**config.mk**
```make
export PLATFORM = asap7
export DESIGN_NAME = mem_sched
export DESIGN_NICKNAME = d
export VERILOG_FILES = /design/src/rtl/mem_sched_pkg.sv /design/src/rtl/mem_sched_hold.sv /design/src/rtl/mem_sched.sv
export SDC_FILE = /design/constraint.sdc
export NUM_CORES = 1
export LEC_CHECK = 0
export BUFFER_PORTS_ARGS = -buffer_cell BUFx3_ASAP7_75t_R
export CAP_MARGIN = 20
export CORE_ASPECT_RATIO = 1.25
export CORE_UTILIZATION = 37
export CORNER = TC
export CTS_BUF_LIST = BUFx4_ASAP7_75t_R BUFx8_ASAP7_75t_R
export CTS_CLUSTER_DIAMETER = 25
export DETAILED_ROUTE_END_ITERATION = 10
export GPL_TIMING_DRIVEN = 0
export HOLD_SLACK_MARGIN = 10.0
export PLACE_DENSITY = 0.68
export SLEW_MARGIN = 20
export SYNTH_ARGS = -nofsm -noshare
export SYNTH_HDL_FRONTEND = slang
export SYNTH_SLANG_ARGS = --single-unit
```
**constraint.sdc**
```tcl
# times in ps, capacitances in fF
create_clock -name ms_clk -period 940 [get_ports ms_clk]
set_input_delay 141 -clock ms_clk [delete_from_list [all_inputs] [get_ports ms_clk]]
set_output_delay 141 -clock ms_clk [all_outputs]
set_load 1 [all_outputs]
```
**src/rtl/mem_sched_pkg.sv**
```systemverilog
// mem_sched_pkg: shared widths for the memory scheduler
package mem_sched_pkg;
  localparam int MS_DWIDTH = 32;
  localparam int MS_AWIDTH_MEM = 32;
  localparam int MS_MASK_W = 4;
endpackage

```
**src/rtl/mem_sched_hold.sv**
```systemverilog
// mem_sched_hold: load-enabled register of a deferred lane-2 op with sync clear
module mem_sched_hold
  import mem_sched_pkg::*;
#(
  parameter int DWIDTH = MS_DWIDTH,
  parameter int AWIDTH_MEM = MS_AWIDTH_MEM
) (
  input  logic                  clk,
  input  logic                  rst,
  input  logic                  ld,
  input  logic                  d_we,
  input  logic [MS_MASK_W-1:0]  d_mask,
  input  logic [AWIDTH_MEM-1:0] d_addr,
  input  logic [DWIDTH-1:0]     d_wdata,
  output logic                  q_we,
  output logic [MS_MASK_W-1:0]  q_mask,
  output logic [AWIDTH_MEM-1:0] q_addr,
  output logic [DWIDTH-1:0]     q_wdata
);
  always_ff @(posedge clk) begin
    if (rst) begin
      q_we <= 1'b0;
      q_mask <= '0;
      q_addr <= '0;
      q_wdata <= '0;
    end else if (ld) begin
      q_we <= d_we;
      q_mask <= d_mask;
      q_addr <= d_addr;
      q_wdata <= d_wdata;
    end
  end
endmodule

```
**src/rtl/mem_sched.sv**
```systemverilog
// mem_sched: dual-lane scheduler onto a dual-port memory, serializing same-address hazards
module mem_sched
  import mem_sched_pkg::*;
#(
  parameter int DWIDTH = MS_DWIDTH,
  parameter int AWIDTH_MEM = MS_AWIDTH_MEM,
  parameter int CNT_W = 16
) (
  input  logic                  ms_clk,
  input  logic                  ms_rst,
  input  logic                  ms_i_req_1,
  input  logic                  ms_i_we_1,
  input  logic [MS_MASK_W-1:0]  ms_i_mask_1,
  input  logic [AWIDTH_MEM-1:0] ms_i_addr_1,
  input  logic [DWIDTH-1:0]     ms_i_wdata_1,
  input  logic                  ms_i_req_2,
  input  logic                  ms_i_we_2,
  input  logic [MS_MASK_W-1:0]  ms_i_mask_2,
  input  logic [AWIDTH_MEM-1:0] ms_i_addr_2,
  input  logic [DWIDTH-1:0]     ms_i_wdata_2,
  output logic                  ms_o_ack_1,
  output logic                  ms_o_ack_2,
  output logic                  ms_o_busy,
  output logic                  ms_o_rvalid_1,
  output logic [DWIDTH-1:0]     ms_o_rdata_1,
  output logic                  ms_o_rvalid_2,
  output logic [DWIDTH-1:0]     ms_o_rdata_2,
  output logic                  ms_o_ce,
  output logic                  ms_o_wr_en_1,
  output logic [MS_MASK_W-1:0]  ms_o_mask_1,
  output logic [AWIDTH_MEM-1:0] ms_o_addr_1,
  output logic [DWIDTH-1:0]     ms_o_wdata_1,
  output logic                  ms_o_wr_en_2,
  output logic [MS_MASK_W-1:0]  ms_o_mask_2,
  output logic [AWIDTH_MEM-1:0] ms_o_addr_2,
  output logic [DWIDTH-1:0]     ms_o_wdata_2,
  input  logic [DWIDTH-1:0]     ms_i_load_data_1,
  input  logic [DWIDTH-1:0]     ms_i_load_data_2,
  output logic [CNT_W-1:0]      ms_o_conflict_cnt
);
  typedef enum logic {RUN, REPLAY} state_t;
  state_t state, state_nxt;
  logic conflict, run, rep, act_1, act_2, hold_ld;
  logic h_we, p2_we;
  logic [MS_MASK_W-1:0] h_mask, p2_mask;
  logic [AWIDTH_MEM-1:0] h_addr, p2_addr;
  logic [DWIDTH-1:0] h_wdata, p2_wdata, rd_q_1, rd_q_2;
  assign conflict = ms_i_req_1 & ms_i_req_2 & (ms_i_addr_1 == ms_i_addr_2) & (ms_i_we_1 | ms_i_we_2);
  assign hold_ld = run & conflict;
  mem_sched_hold #(.DWIDTH(DWIDTH), .AWIDTH_MEM(AWIDTH_MEM)) u_hold (
    .clk(ms_clk),
    .rst(ms_rst),
    .ld(hold_ld),
    .d_we(ms_i_we_2),
    .d_mask(ms_i_mask_2),
    .d_addr(ms_i_addr_2),
    .d_wdata(ms_i_wdata_2),
    .q_we(h_we),
    .q_mask(h_mask),
    .q_addr(h_addr),
    .q_wdata(h_wdata)
  );
  always_ff @(posedge ms_clk) begin
    if (ms_rst) state <= RUN;
    else state <= state_nxt;
  end
  always_comb begin
    run = (state == RUN) & ~ms_rst;
    rep = (state == REPLAY) & ~ms_rst;
    state_nxt = hold_ld ? REPLAY : RUN;
    ms_o_busy = rep;
    ms_o_ack_1 = run & ms_i_req_1;
    ms_o_ack_2 = run & ms_i_req_2;
    act_1 = run & ms_i_req_1;
    act_2 = rep | (run & ms_i_req_2 & ~conflict);
    p2_we = rep ? h_we : ms_i_we_2;
    p2_mask = rep ? h_mask : ms_i_mask_2;
    p2_addr = rep ? h_addr : ms_i_addr_2;
    p2_wdata = rep ? h_wdata : ms_i_wdata_2;
    ms_o_ce = act_1 | act_2;
    ms_o_wr_en_1 = act_1 & ms_i_we_1;
    ms_o_mask_1 = act_1 ? ms_i_mask_1 : '0;
    ms_o_addr_1 = act_1 ? ms_i_addr_1 : '0;
    ms_o_wdata_1 = act_1 ? ms_i_wdata_1 : '0;
    ms_o_wr_en_2 = act_2 & p2_we;
    ms_o_mask_2 = act_2 ? p2_mask : '0;
    ms_o_addr_2 = act_2 ? p2_addr : '0;
    ms_o_wdata_2 = act_2 ? p2_wdata : '0;
  end
  // Read data is live on the memory bus in the return cycle and held afterwards
  assign ms_o_rdata_1 = ms_o_rvalid_1 ? ms_i_load_data_1 : rd_q_1;
  assign ms_o_rdata_2 = ms_o_rvalid_2 ? ms_i_load_data_2 : rd_q_2;
  always_ff @(posedge ms_clk) begin
    if (ms_rst) begin
      ms_o_rvalid_1 <= 1'b0;
      ms_o_rvalid_2 <= 1'b0;
      rd_q_1 <= '0;
      rd_q_2 <= '0;
      ms_o_conflict_cnt <= '0;
    end else begin
      ms_o_rvalid_1 <= act_1 & ~ms_o_wr_en_1;
      ms_o_rvalid_2 <= act_2 & ~ms_o_wr_en_2;
      rd_q_1 <= ms_o_rdata_1;
      rd_q_2 <= ms_o_rdata_2;
      if (hold_ld && !(&ms_o_conflict_cnt)) ms_o_conflict_cnt <= ms_o_conflict_cnt + 1'b1;
    end
  end
endmodule

```
# Word-level counts from Yosys, hierarchy flattened
# Cells that the tools add are included.
[word_totals] out_inout_bits=224 wordCells=49 register_bits=152 inputBits=206
[op_classes] n_eq_ne=1 addsub=1 reduce_logical=3 bitwise=21 n_mux=13
[op_table] cell="32-bit two-way mux" n=8
[op_table] cell="32-bit == test" n=1
[op_table] cell="16-bit by 1-bit adder with 16-bit output (second input constant)" n=1
[op_table] cell="16-bit AND reduction" n=1
[op_table] cell="1-bit AND" n=13
[op_table] cell="4-bit two-way mux" n=3
[op_table] cell="1-bit inverter" n=5
[op_table] cell="1-bit OR" n=3
[op_table] cell="1-bit two-way mux" n=2
[op_table] cell="1-bit logical AND" n=1
[op_table] cell="1-bit logical NOT" n=1

# Longest topological paths before layout
# Gate-level depths: netlist of the first run.
[depth] depth_word=9 depth_mapped=9 mapped_depth_nobuf=8

# Cells and area by module
# From an unflattened synthesis of the first run, not the netlist that was laid out.
[hier_totals] hier_cells=1044 area_unflattened_um2=127.415
[by_module_without_submodules] module="mem_sched" area_each_um2=81.065 cells_per_inst=676 n_inst=1 seq_area_each_um2=24.203
[by_module_without_submodules] module="mem_sched_hold" area_each_um2=46.350 cells_per_inst=368 n_inst=1 seq_area_each_um2=20.120

# Worst setup path before layout of the first run
# OpenSTA, ideal clock, no wires.
[synth_timing] path_type="input-to-output" from="in ms_i_addr_2[1]" to="out ms_o_ce" stages=8 required_time_ps=799.0 path_buffers=1 arrival_ps=380.8 setup_slack_ps=418.2 cell_sequence="XNOR2x2 -> AND4x1 -> AND5x1 -> AND4x1 -> NAND2x1 -> BUFx2 -> AND2x2 -> OR3x1"
[synth_via] elab_chain_len=7
[synth_rtl] element="start, declared" line_no="mem_sched.sv:19" source="input logic [AWIDTH_MEM-1:0] ms_i_addr_2,"
[synth_rtl] element="32-bit == test" line_no="mem_sched.sv:48" source="assign conflict = ms_i_req_1 & ms_i_req_2 & (ms_i_addr_1 == ms_i_addr_2) & (ms_i_we_1 | ms_i_we_2);"
[synth_rtl] element="1-bit AND (2 in a row)" line_no="mem_sched.sv:48"
[synth_rtl] element="1-bit inverter" line_no="mem_sched.sv:75" source="act_2 = rep | (run & ms_i_req_2 & ~conflict);"
[synth_rtl] element="1-bit AND" line_no="mem_sched.sv:75"
[synth_rtl] element="1-bit OR" line_no="mem_sched.sv:75"
[synth_rtl] element="1-bit OR" line_no="mem_sched.sv:80" source="ms_o_ce = act_1 | act_2;"
[synth_rtl] element="end, declared" line_no="mem_sched.sv:28" source="output logic ms_o_ce,"
# No other way between the ends.

# Worst setup path after layout of the first run
[layout_timing] from="in ms_i_addr_1[3]" to="out ms_o_ce"
[layout_via] elab_chain_len=7
[layout_rtl] element="start, declared" line_no="mem_sched.sv:14" source="input logic [AWIDTH_MEM-1:0] ms_i_addr_1,"
[layout_rtl] element="32-bit == test" line_no="mem_sched.sv:48"
[layout_rtl] element="1-bit AND (2 in a row)" line_no="mem_sched.sv:48"
[layout_rtl] element="1-bit inverter" line_no="mem_sched.sv:75"
[layout_rtl] element="1-bit AND" line_no="mem_sched.sv:75"
[layout_rtl] element="1-bit OR" line_no="mem_sched.sv:75"
[layout_rtl] element="1-bit OR" line_no="mem_sched.sv:80"
# No other way between the ends.

==> flow_metrics.tcl, run 1 <==
set metrics [dict create \
    final.setup.tns_ps 0 \
    async_flop_share_pct 0 \
    port_buffers 428 \
    fp.dieH_um 21.6 \
    vias_per_cell 6.75 \
    slowest_stage "AND4x1" \
    end_kind "primary output" \
    final.setup_skew_ps 5.08 \
    power_density_nw_per_um2 2680 \
    grt_pass1_wl_mm 5.20 \
    drtAntennaViolNets 0 \
    period_needed_ps 590 \
    synth_comb_area_leader "simple AND/OR/NAND/NOR gates" \
    ir_drop_v 0.00126 \
    cts-resized-gates 0 \
    place_area_sq_um 155 \
    multi_input_area_sq_um 58.6 \
    grt_usage_pct 10.8 \
    cts_hold_buf 0 \
    wl_m4_um 530 \
    clk_latency_ps 81 \
    critical_path.cell_chain "BUFx3, INVx1, OA22x2, AND4x1, AND4x1, NAND2x1, BUFx2, AND2x2, OR3x1, BUFx3" \
    fp-row-count 72 \
    synth.avg_cell_area_sq_um 0.124 \
    hold_viol 0 \
    worst_slew_pin_slew_ps 92.8 \
    synth_xor_area_share_pct 2.84 \
    post-dp-hpwl_mm 2.83 \
    fmax_mhz 1700 \
    ys_ff_latch 152 \
    status "completed" \
    finalInstanceArea_sq_um 159 \
    seqCellArea_sq_um 44.3 \
    nets 1570 \
    holdCritPathClass "reg -> reg" \
    wl_per_cell_um 2.28 \
    core_area_sq_um 303 \
    path_class "in -> out" \
    vias 10258 \
    drt-initial-drc-count 270 \
    path_delay_family "simple AND/OR/NAND/NOR gates" \
    htreeDepth 4 \
    ys_warn_count 1 \
    first_pass_iters 4 \
    cts_buffers 17 \
    diodes 0 \
    root_buffer "BUFx4" \
    initial_core_util_pct 37.4 \
    overflow 0 \
    relSlewSlack_pct 71.0 \
    synthAdderAreaFrac_pct 0 \
    cts_tree "done" \
    cp-start-kind "input pin" \
    route.m3.wl_mm 1.56 \
    clockBufferDepth 2 \
    seq_area_frac_synth_pct 39.1 \
    synth_cells 917 \
    rrSetupSlack_ps 562 \
    die_width_um 17.7 \
    p_leak_nw 173 \
    drt-total-wl_mm 3.47 \
    cts_sinks 152 \
    cts_setup_buffers 0 \
    crit_required_ps 799 \
    synth_area_sq_um 113 \
    path_clk_slew_ps 18 \
    synthSimpleGateAreaFrac_pct 26.2 \
    rsz0062_at_grt "no" \
    crit_fanout 10 \
    fillers 1679 \
    synth_flop_cell "DFFHQNx1" \
    timing.max_cap.violations 0 \
    cp.arrival_ps 449 \
    ios 430 \
    die-area_sq_um 381 \
    first_global_vias 9924 \
    synth_compound_area_share_pct 22.7 \
    syn2layout_area_growth_pct 40.6 \
    drive_gt1_share_pct 52.0 \
    grt_max_degree 17 \
    m2_length_mm 1.17 \
    highest_layer "M5" \
    slowest_delay_ps 66 \
    finalSetupViolations 0 \
    place_congestion 0.613 \
    slew_viol_final 0 \
    synth_nets 1123 \
    yosys.cell_types.count 35 \
    drc 0 \
    crit_buf_inv 4 \
    finalCritPeriodShare_pct 62.7 \
]
sequential cells by signal (all words and copies together) (netlist names):
signal,cells
ms_o_conflict_cnt,16
ms_o_rvalid_1,1
ms_o_rvalid_2,1
rd_q_1,32
rd_q_2,32
state,1
u_hold.q_addr,32
u_hold.q_mask,4
u_hold.q_wdata,32
u_hold.q_we,1
final cells by class:
cell class	count	share of cell area, %
Timing Repair Buffer	428	23.5
Multi-Input combinational cell	579	36.8
Buffer	74	3.42
Clock inverter	10	0.540
Sequential cell	152	27.8
Inverter	112	3.10
Clock buffer	21	2.21
Tap cell	144	2.63
power by group:
group	switching (W)	internal (W)
Combinational	0.0000324	0.0000463
Sequential	0.00000111	0.000195
Clock	0.0000747	0.0000766
Total	0.000108	0.000318
routing by layer:
metal,global-route usage [%],up-vias
M7,0,-
M4,7.16,229
M3,20.5,778
M2,21.8,5253
M5,4.03,0
M1,-,3998
M6,0,0
worst reg2reg max path, stage delays in order (launching register included):
cell and delay, ps:
DFFHQNx1 66, OR4x2 61, OR3x2 47, OR5x1 62
OR2x6 35, AND5x2 40, NAND3x2 23, AND3x2 30
cell families after synthesis:
logic type             after synthesis
AND/OR/NAND/NOR                    325
AO/OA/AOI/OAI                      234
buffers and inverters              186
flip-flops                         152
XOR/XNOR                            20
through the flow:
step           hold WS [ps]  setup slack (ps)  util, %  instances  power (W)
2_1_floorplan          56.5               418        -        917   0.000236
3_3_place_gp           59.5               354     51.1       1489   0.000282
3_5_place_dp           61.5               351     51.1       1489   0.000283
4_1_cts                61.6               351     52.5       1520   0.000430
5_1_grt                63.6               342     52.5       1520   0.000438
6_report               59.8               350     52.5       1520   0.000426
cells in the mapped netlist, types with 2 or more instances:
cell type | n | area [sq um]
OAI21x1 | 65 | 7.58
AND5x2 | 2 | 0.583
XNOR2x2 | 19 | 3.05
AO32x1 | 69 | 8.05
AO21x1 | 75 | 6.56
BUFx2 | 70 | 5.10
OR5x1 | 2 | 0.233
BUFx3 | 4 | 0.350
OR4x1 | 3 | 0.306
DFFHQNx1 | 152 | 44.3
NAND2x1 | 65 | 5.69
OR3x1 | 5 | 0.437
INVx2 | 3 | 0.175
OA21x2 | 3 | 0.306
NOR2x1 | 8 | 0.700
AOI21x1 | 3 | 0.350
OR4x2 | 3 | 0.350
AND3x1 | 79 | 6.91
AND2x2 | 140 | 12.2
INVx1 | 109 | 4.77
AND5x1 | 2 | 0.233
AND4x1 | 10 | 1.02
AOI22x1 | 10 | 1.46
OA22x2 | 5 | 0.729
final timing paths:
| path | start | end | depth (start not counted) |
|---|---|---|---|
| setup reg to reg | ms_o_conflict_cnt[1] | ms_o_conflict_cnt[7] | 7 |
| setup / recovery | ms_i_addr_1[3] | ms_o_ce | 10 |
| hold reg to reg | u_hold.q_we | ms_o_rvalid_2 | 1 |
| hold / removal | u_hold.q_we | ms_o_rvalid_2 | 1 |
cell usage in the layout, fill, tap and decap left out, drive strengths merged:
master and count:
NAND2 66, NAND3 1, OA211 1, AO32 69, AOI21 3, OR5 2
AND4 10, OR4 6, AND2 140, OA22 5, AOI221 1, OA221 1
BUF 523, NOR3 1, XNOR2 20, AOI22 10, OR2 1, OA21 3
NOR2 8, INV 122, OAI21 65, AND3 80, OR3 6, AO22 1
DFFHQN 152, AO21 75, AND5 4
Power figures use the tool's default switching activity.
==> run 2: changes to the inputs <==
--- a/config.mk
+++ b/config.mk
@@ -15,7 +15,7 @@
 export DETAILED_ROUTE_END_ITERATION = 10
 export GPL_TIMING_DRIVEN = 0
 export HOLD_SLACK_MARGIN = 10.0
-export PLACE_DENSITY = 0.68
+export PLACE_DENSITY = 0.71
 export SLEW_MARGIN = 20
 export SYNTH_ARGS = -nofsm -noshare
 export SYNTH_HDL_FRONTEND = slang
==> constraint.sdc (replaced) <==
# times in ps, capacitances in fF
create_clock -name ms_clk -period 530 [get_ports ms_clk]
set_input_delay 79.5 -clock ms_clk [delete_from_list [all_inputs] [get_ports ms_clk]]
set_output_delay 79.5 -clock ms_clk [all_outputs]
set_load 1 [all_outputs]
==> flow_metrics.tcl, run 2 (synthesized netlist as in run 1, its figures left out) <==
set metrics [dict create \
    status "completed" \
    worst_slack_ps 65.4 \
    nets 1570 \
    holdCritPathClass "in -> reg" \
    place_congestion 0.604 \
    drive_gt1_share_pct 52.0 \
    core_area_sq_um 303 \
    ir_drop_v 0.00249 \
    path_class "in -> out" \
    cts_sinks 152 \
    hold_viol 0 \
    layout_common_cells "432 x BUFx3, 152 x DFFHQNx1, 140 x AND2x2" \
    min_path_cells 2 \
    crit_required_ps 451 \
    final.setup_skew_ps 4.75 \
    multi_input_area_sq_um 58.6 \
    die_width_um 17.7 \
    root_buffer "BUFx4" \
    ios 430 \
    initial_core_util_pct 37.4 \
    cp-start-kind "input pin" \
    clockBufferDepth 2 \
    htreeDepth 4 \
    fp-row-count 72 \
    drc 0 \
    final_common_cell "BUFx3" \
    fp.dieH_um 21.6 \
    die-area_sq_um 381 \
    path_clk_slew_ps 21 \
    worst_r2r_endpoint "ms_o_conflict_cnt[7]" \
    clk_latency_ps 79 \
    drt-total-wl_mm 3.45 \
    grt_pass1_wl_mm 5.13 \
    timing.max_cap.violations 0 \
    power_w 0.000762 \
    finalSetupViolations 0 \
    first_global_vias 9887 \
    overflow 0 \
    hp-start "ms_i_addr_2[12]" \
    cts-resized-gates 0 \
    cts_buffers 17 \
    grt_usage_pct 10.7 \
    stdcell_count 1521 \
    cts_setup_buffers 0 \
    fillers 1637 \
    power_density_nw_per_um2 4750 \
    p_leak_nw 173 \
    worst_slew_pin_slew_ps 86.4 \
    syn2layout_area_growth_pct 41.4 \
    fmax_mhz 2150 \
    r2r-start "ms_o_conflict_cnt[1]" \
    cts_hold_buf 0 \
    holdPathEnd "u_hold.q_addr[12]" \
    cts_tree "done" \
    first_pass_iters 4 \
    crit_fanout 10 \
    period_needed_ps 465 \
    diodes 0 \
    grt_max_degree 17 \
    rrSetupSlack_ps 151 \
    final.setup.tns_ps 0 \
    relSlewSlack_pct 73.0 \
    dp_slack_ps 66.1 \
    end_kind "primary output" \
    finalCritPeriodShare_pct 87.7 \
    post-dp-hpwl_mm 2.81 \
    vias 10238 \
    vias_per_cell 6.73 \
    drt-initial-drc-count 206 \
    fin_util_pct 52.8 \
    reg2regPathDepth 7 \
    drtAntennaViolNets 0 \
    slew_viol_final 0 \
    port_buffers 428 \
    rsz0062_at_grt "no" \
    dp.cells 1489 \
    wl_per_cell_um 2.27 \
    seqCellArea_sq_um 44.3 \
    cp.arrival_ps 385 \
]
-- run 2: cell types whose count changed in the layout (fill, tap and decap cells not counted), sizes merged --
cell     delta
CKINVDC     +4
BUF         -3
-- run 2: worst max-delay path by stage --
stage                               from  endpoint  slack (ps)
after floorplan           ms_i_addr_2[1]   ms_o_ce         131
final                     ms_i_addr_1[3]   ms_o_ce          65
after detailed placement  ms_i_addr_1[3]   ms_o_ce          66
after global placement    ms_i_addr_2[1]   ms_o_ce          66
after global routing      ms_i_addr_1[3]   ms_o_ce          56
after CTS                 ms_i_addr_1[3]   ms_o_ce          65
-- run 2: cell type report --
| type | count | area share (%) |
|---|---|---|
| Clock inverter | 14 | 1.39 |
| Multi-Input combinational cell | 579 | 36.6 |
| Sequential cell | 152 | 27.7 |
| Timing Repair Buffer | 428 | 23.4 |
| Inverter | 112 | 3.08 |
| Buffer | 74 | 3.40 |
| Tap cell | 144 | 2.62 |
| Clock buffer | 18 | 1.92 |
-- run 2: critical path: stages --
cell,delay (ps)
BUFx3,15
INVx1,12
OA22x2,23
AND4x1,31
AND4x1,65
NAND2x1,38
BUFx2,42
AND2x2,27
OR3x1,29
BUFx3,20
-- run 2: through the flow --
step / instance area, sq um / hold slack [ps]
finish: 160 / 18.5
global route: 160 / 11.3
CTS: 160 / 15.1
detailed placement: 155 / 61.1
global placement: 155 / 60.0
floorplan: 113 / 56.5
-- run 2: metal layers --
metal	up-vias	wire [um]	track usage, %
M4	229	478	6.21
M2	5264	1190	21.5
M5	0	194	3.90
M3	747	1580	20.9
M1	3998	-	-
M6	0	0	0
M7	-	0	0
-- run 2: where the power goes --
| part | switching (W) | internal (W) | total [W] |
|---|---|---|---|
| Combinational | 0.0000573 | 0.0000820 | 0.000139 |
| Sequential | 0.00000197 | 0.000345 | 0.000347 |
| Clock | 0.000148 | 0.000127 | 0.000275 |
| Total | 0.000208 | 0.000554 | 0.000762 |
==> run 3: changes to the inputs <==
--- a/config.mk
+++ b/config.mk
@@ -10,7 +10,6 @@
 export CORE_ASPECT_RATIO = 1.25
 export CORE_UTILIZATION = 37
 export CORNER = TC
-export CTS_BUF_LIST = BUFx4_ASAP7_75t_R BUFx8_ASAP7_75t_R
 export CTS_CLUSTER_DIAMETER = 25
 export DETAILED_ROUTE_END_ITERATION = 10
 export GPL_TIMING_DRIVEN = 0
==> flow_metrics.tcl, run 3 (synthesized netlist as in run 1, its figures left out) <==
set metrics [dict create \
    hold_viol 0 \
    clockBufferDepth 2 \
    die-area_sq_um 381 \
    vias 10394 \
    final_common_cell "BUFx3" \
    drc 0 \
    cts_buffers 17 \
    fmax_mhz 2080 \
    relSlewSlack_pct 73.3 \
    grt_pass1_wl_mm 5.13 \
    finalCritPeriodShare_pct 90.6 \
    cp-start-kind "input pin" \
    vias_per_cell 6.65 \
    top_usage_layer "M2" \
    initial_core_util_pct 37.4 \
    fp-row-count 72 \
    rsz0062_at_grt "no" \
    layout_common_cells "432 x BUFx3, 152 x DFFHQNx1, 140 x AND2x2" \
    overflow 0 \
    nets 1612 \
    seqCellArea_sq_um 44.3 \
    grtUsagem2_pct 21.6 \
    drt-total-wl_mm 3.47 \
    crit_required_ps 451 \
    drt-initial-drc-count 208 \
    grt_max_degree 17 \
    timing.max_cap.violations 0 \
    holdCritPathClass "in -> reg" \
    port_buffers 428 \
    clk_latency_ps 86 \
    diodes 0 \
    die_width_um 17.7 \
    place_congestion 0.604 \
    dp_slack_ps 66.1 \
    final.setup.tns_ps 0 \
    path_class "in -> out" \
    reg2regPathDepth 7 \
    end_kind "primary output" \
    multi_input_area_sq_um 58.6 \
    final.setup_skew_ps 5.51 \
    first_global_vias 9891 \
    wl_per_cell_um 2.22 \
    first_pass_iters 3 \
    drtAntennaViolNets 0 \
    worst_slew_pin_slew_ps 85.3 \
    cts_tree "done" \
    power_density_nw_per_um2 5400 \
    fillers 1623 \
    post-dp-hpwl_mm 2.81 \
    path_clk_slew_ps 18 \
    cts_sinks 152 \
    min_path_cells 2 \
    timing.hold.ws_ps 14.7 \
    status "completed" \
    worst_slack_ps 49.6 \
    fin_util_pct 54.6 \
    m3_usage_pct 20.9 \
    p_leak_nw 180 \
    period_needed_ps 480 \
    slew_viol_final 0 \
    crit_fanout 10 \
    drive_gt1_share_pct 53.4 \
    cp.arrival_ps 401 \
    core_area_sq_um 303 \
    htreeDepth 4 \
    root_buffer "BUFx4" \
    grt_usage_pct 10.7 \
    ios 430 \
    grt_use_m4_pct 5.96 \
    fp.dieH_um 21.6 \
    ir_drop_v 0.00278 \
    finalSetupViolations 0 \
    syn2layout_area_growth_pct 46.2 \
]
-- run 3: changes by cell type in the layout (fill, tap and decap cells not counted), sizes merged --
| cell | change |
|---|---|
| BUF | +48 |
| INV | -6 |
-- run 3: metrics by stage --
stage	cells	power, W	instance area (sq um)
2_1_floorplan	917	0.000419	113
3_5_place_dp	1489	0.000501	155
4_1_cts	1521	0.000896	163
3_3_place_gp	1489	0.000500	155
6_report	1563	0.000895	166
5_1_grt	1563	0.000915	166
-- run 3: layer usage --
layer | wire length (um) | vias up
M3 | 1610 | 772
M5 | 186 | 0
M6 | 0 | 0
M1 | - | 4082
M2 | 1210 | 5314
M4 | 465 | 226
M7 | 0 | -
-- run 3: layout make-up --
| cell class | instances | share of cell area (%) |
|---|---|---|
| Sequential cell | 152 | 26.8 |
| Multi-Input combinational cell | 579 | 35.4 |
| Inverter | 112 | 2.98 |
| Buffer | 74 | 3.29 |
| Tap cell | 144 | 2.53 |
| Timing Repair Buffer | 470 | 24.4 |
| Clock buffer | 24 | 3.55 |
| Clock inverter | 8 | 1.05 |
-- run 3: repair_timing --
action | in CTS | in global routing
hold buffers | 0 | 42
setup buffers | 0 | 0
endpoints found under the hold margin | 0 | 42
gates resized for setup | 0 | 0
endpoints found under the setup margin | 0 | 0
-- run 3: power by group --
group | leakage, nW | switching, W | internal, W | total (W)
registers | 33.4 | 0.00000197 | 0.000346 | 0.000348
logic | 136 | 0.0000590 | 0.0000859 | 0.000145
clock network | 10.2 | 0.000154 | 0.000247 | 0.000402
total | 180 | 0.000215 | 0.000680 | 0.000895
-- run 3: worst max-delay path, cell delays in order --
cell     delay, ps
BUFx2           15
BUFx3           19
INVx1           14
OA22x2          24
AND4x1          30
AND4x1          61
NAND2x1         37
BUFx2           42
AND2x2          27
OR3x1           29
BUFx3           19
-- run 3: worst paths after layout --
path	from	end	slack, ps
setup reg to reg	ms_o_conflict_cnt[1]	ms_o_conflict_cnt[7]	149
setup / recovery	ms_i_addr_2[0]	ms_o_ce	50
hold reg to reg	ms_o_conflict_cnt[8]	ms_o_conflict_cnt[8]	61
hold / removal	ms_i_addr_2[28]	u_hold.q_addr[28]	15
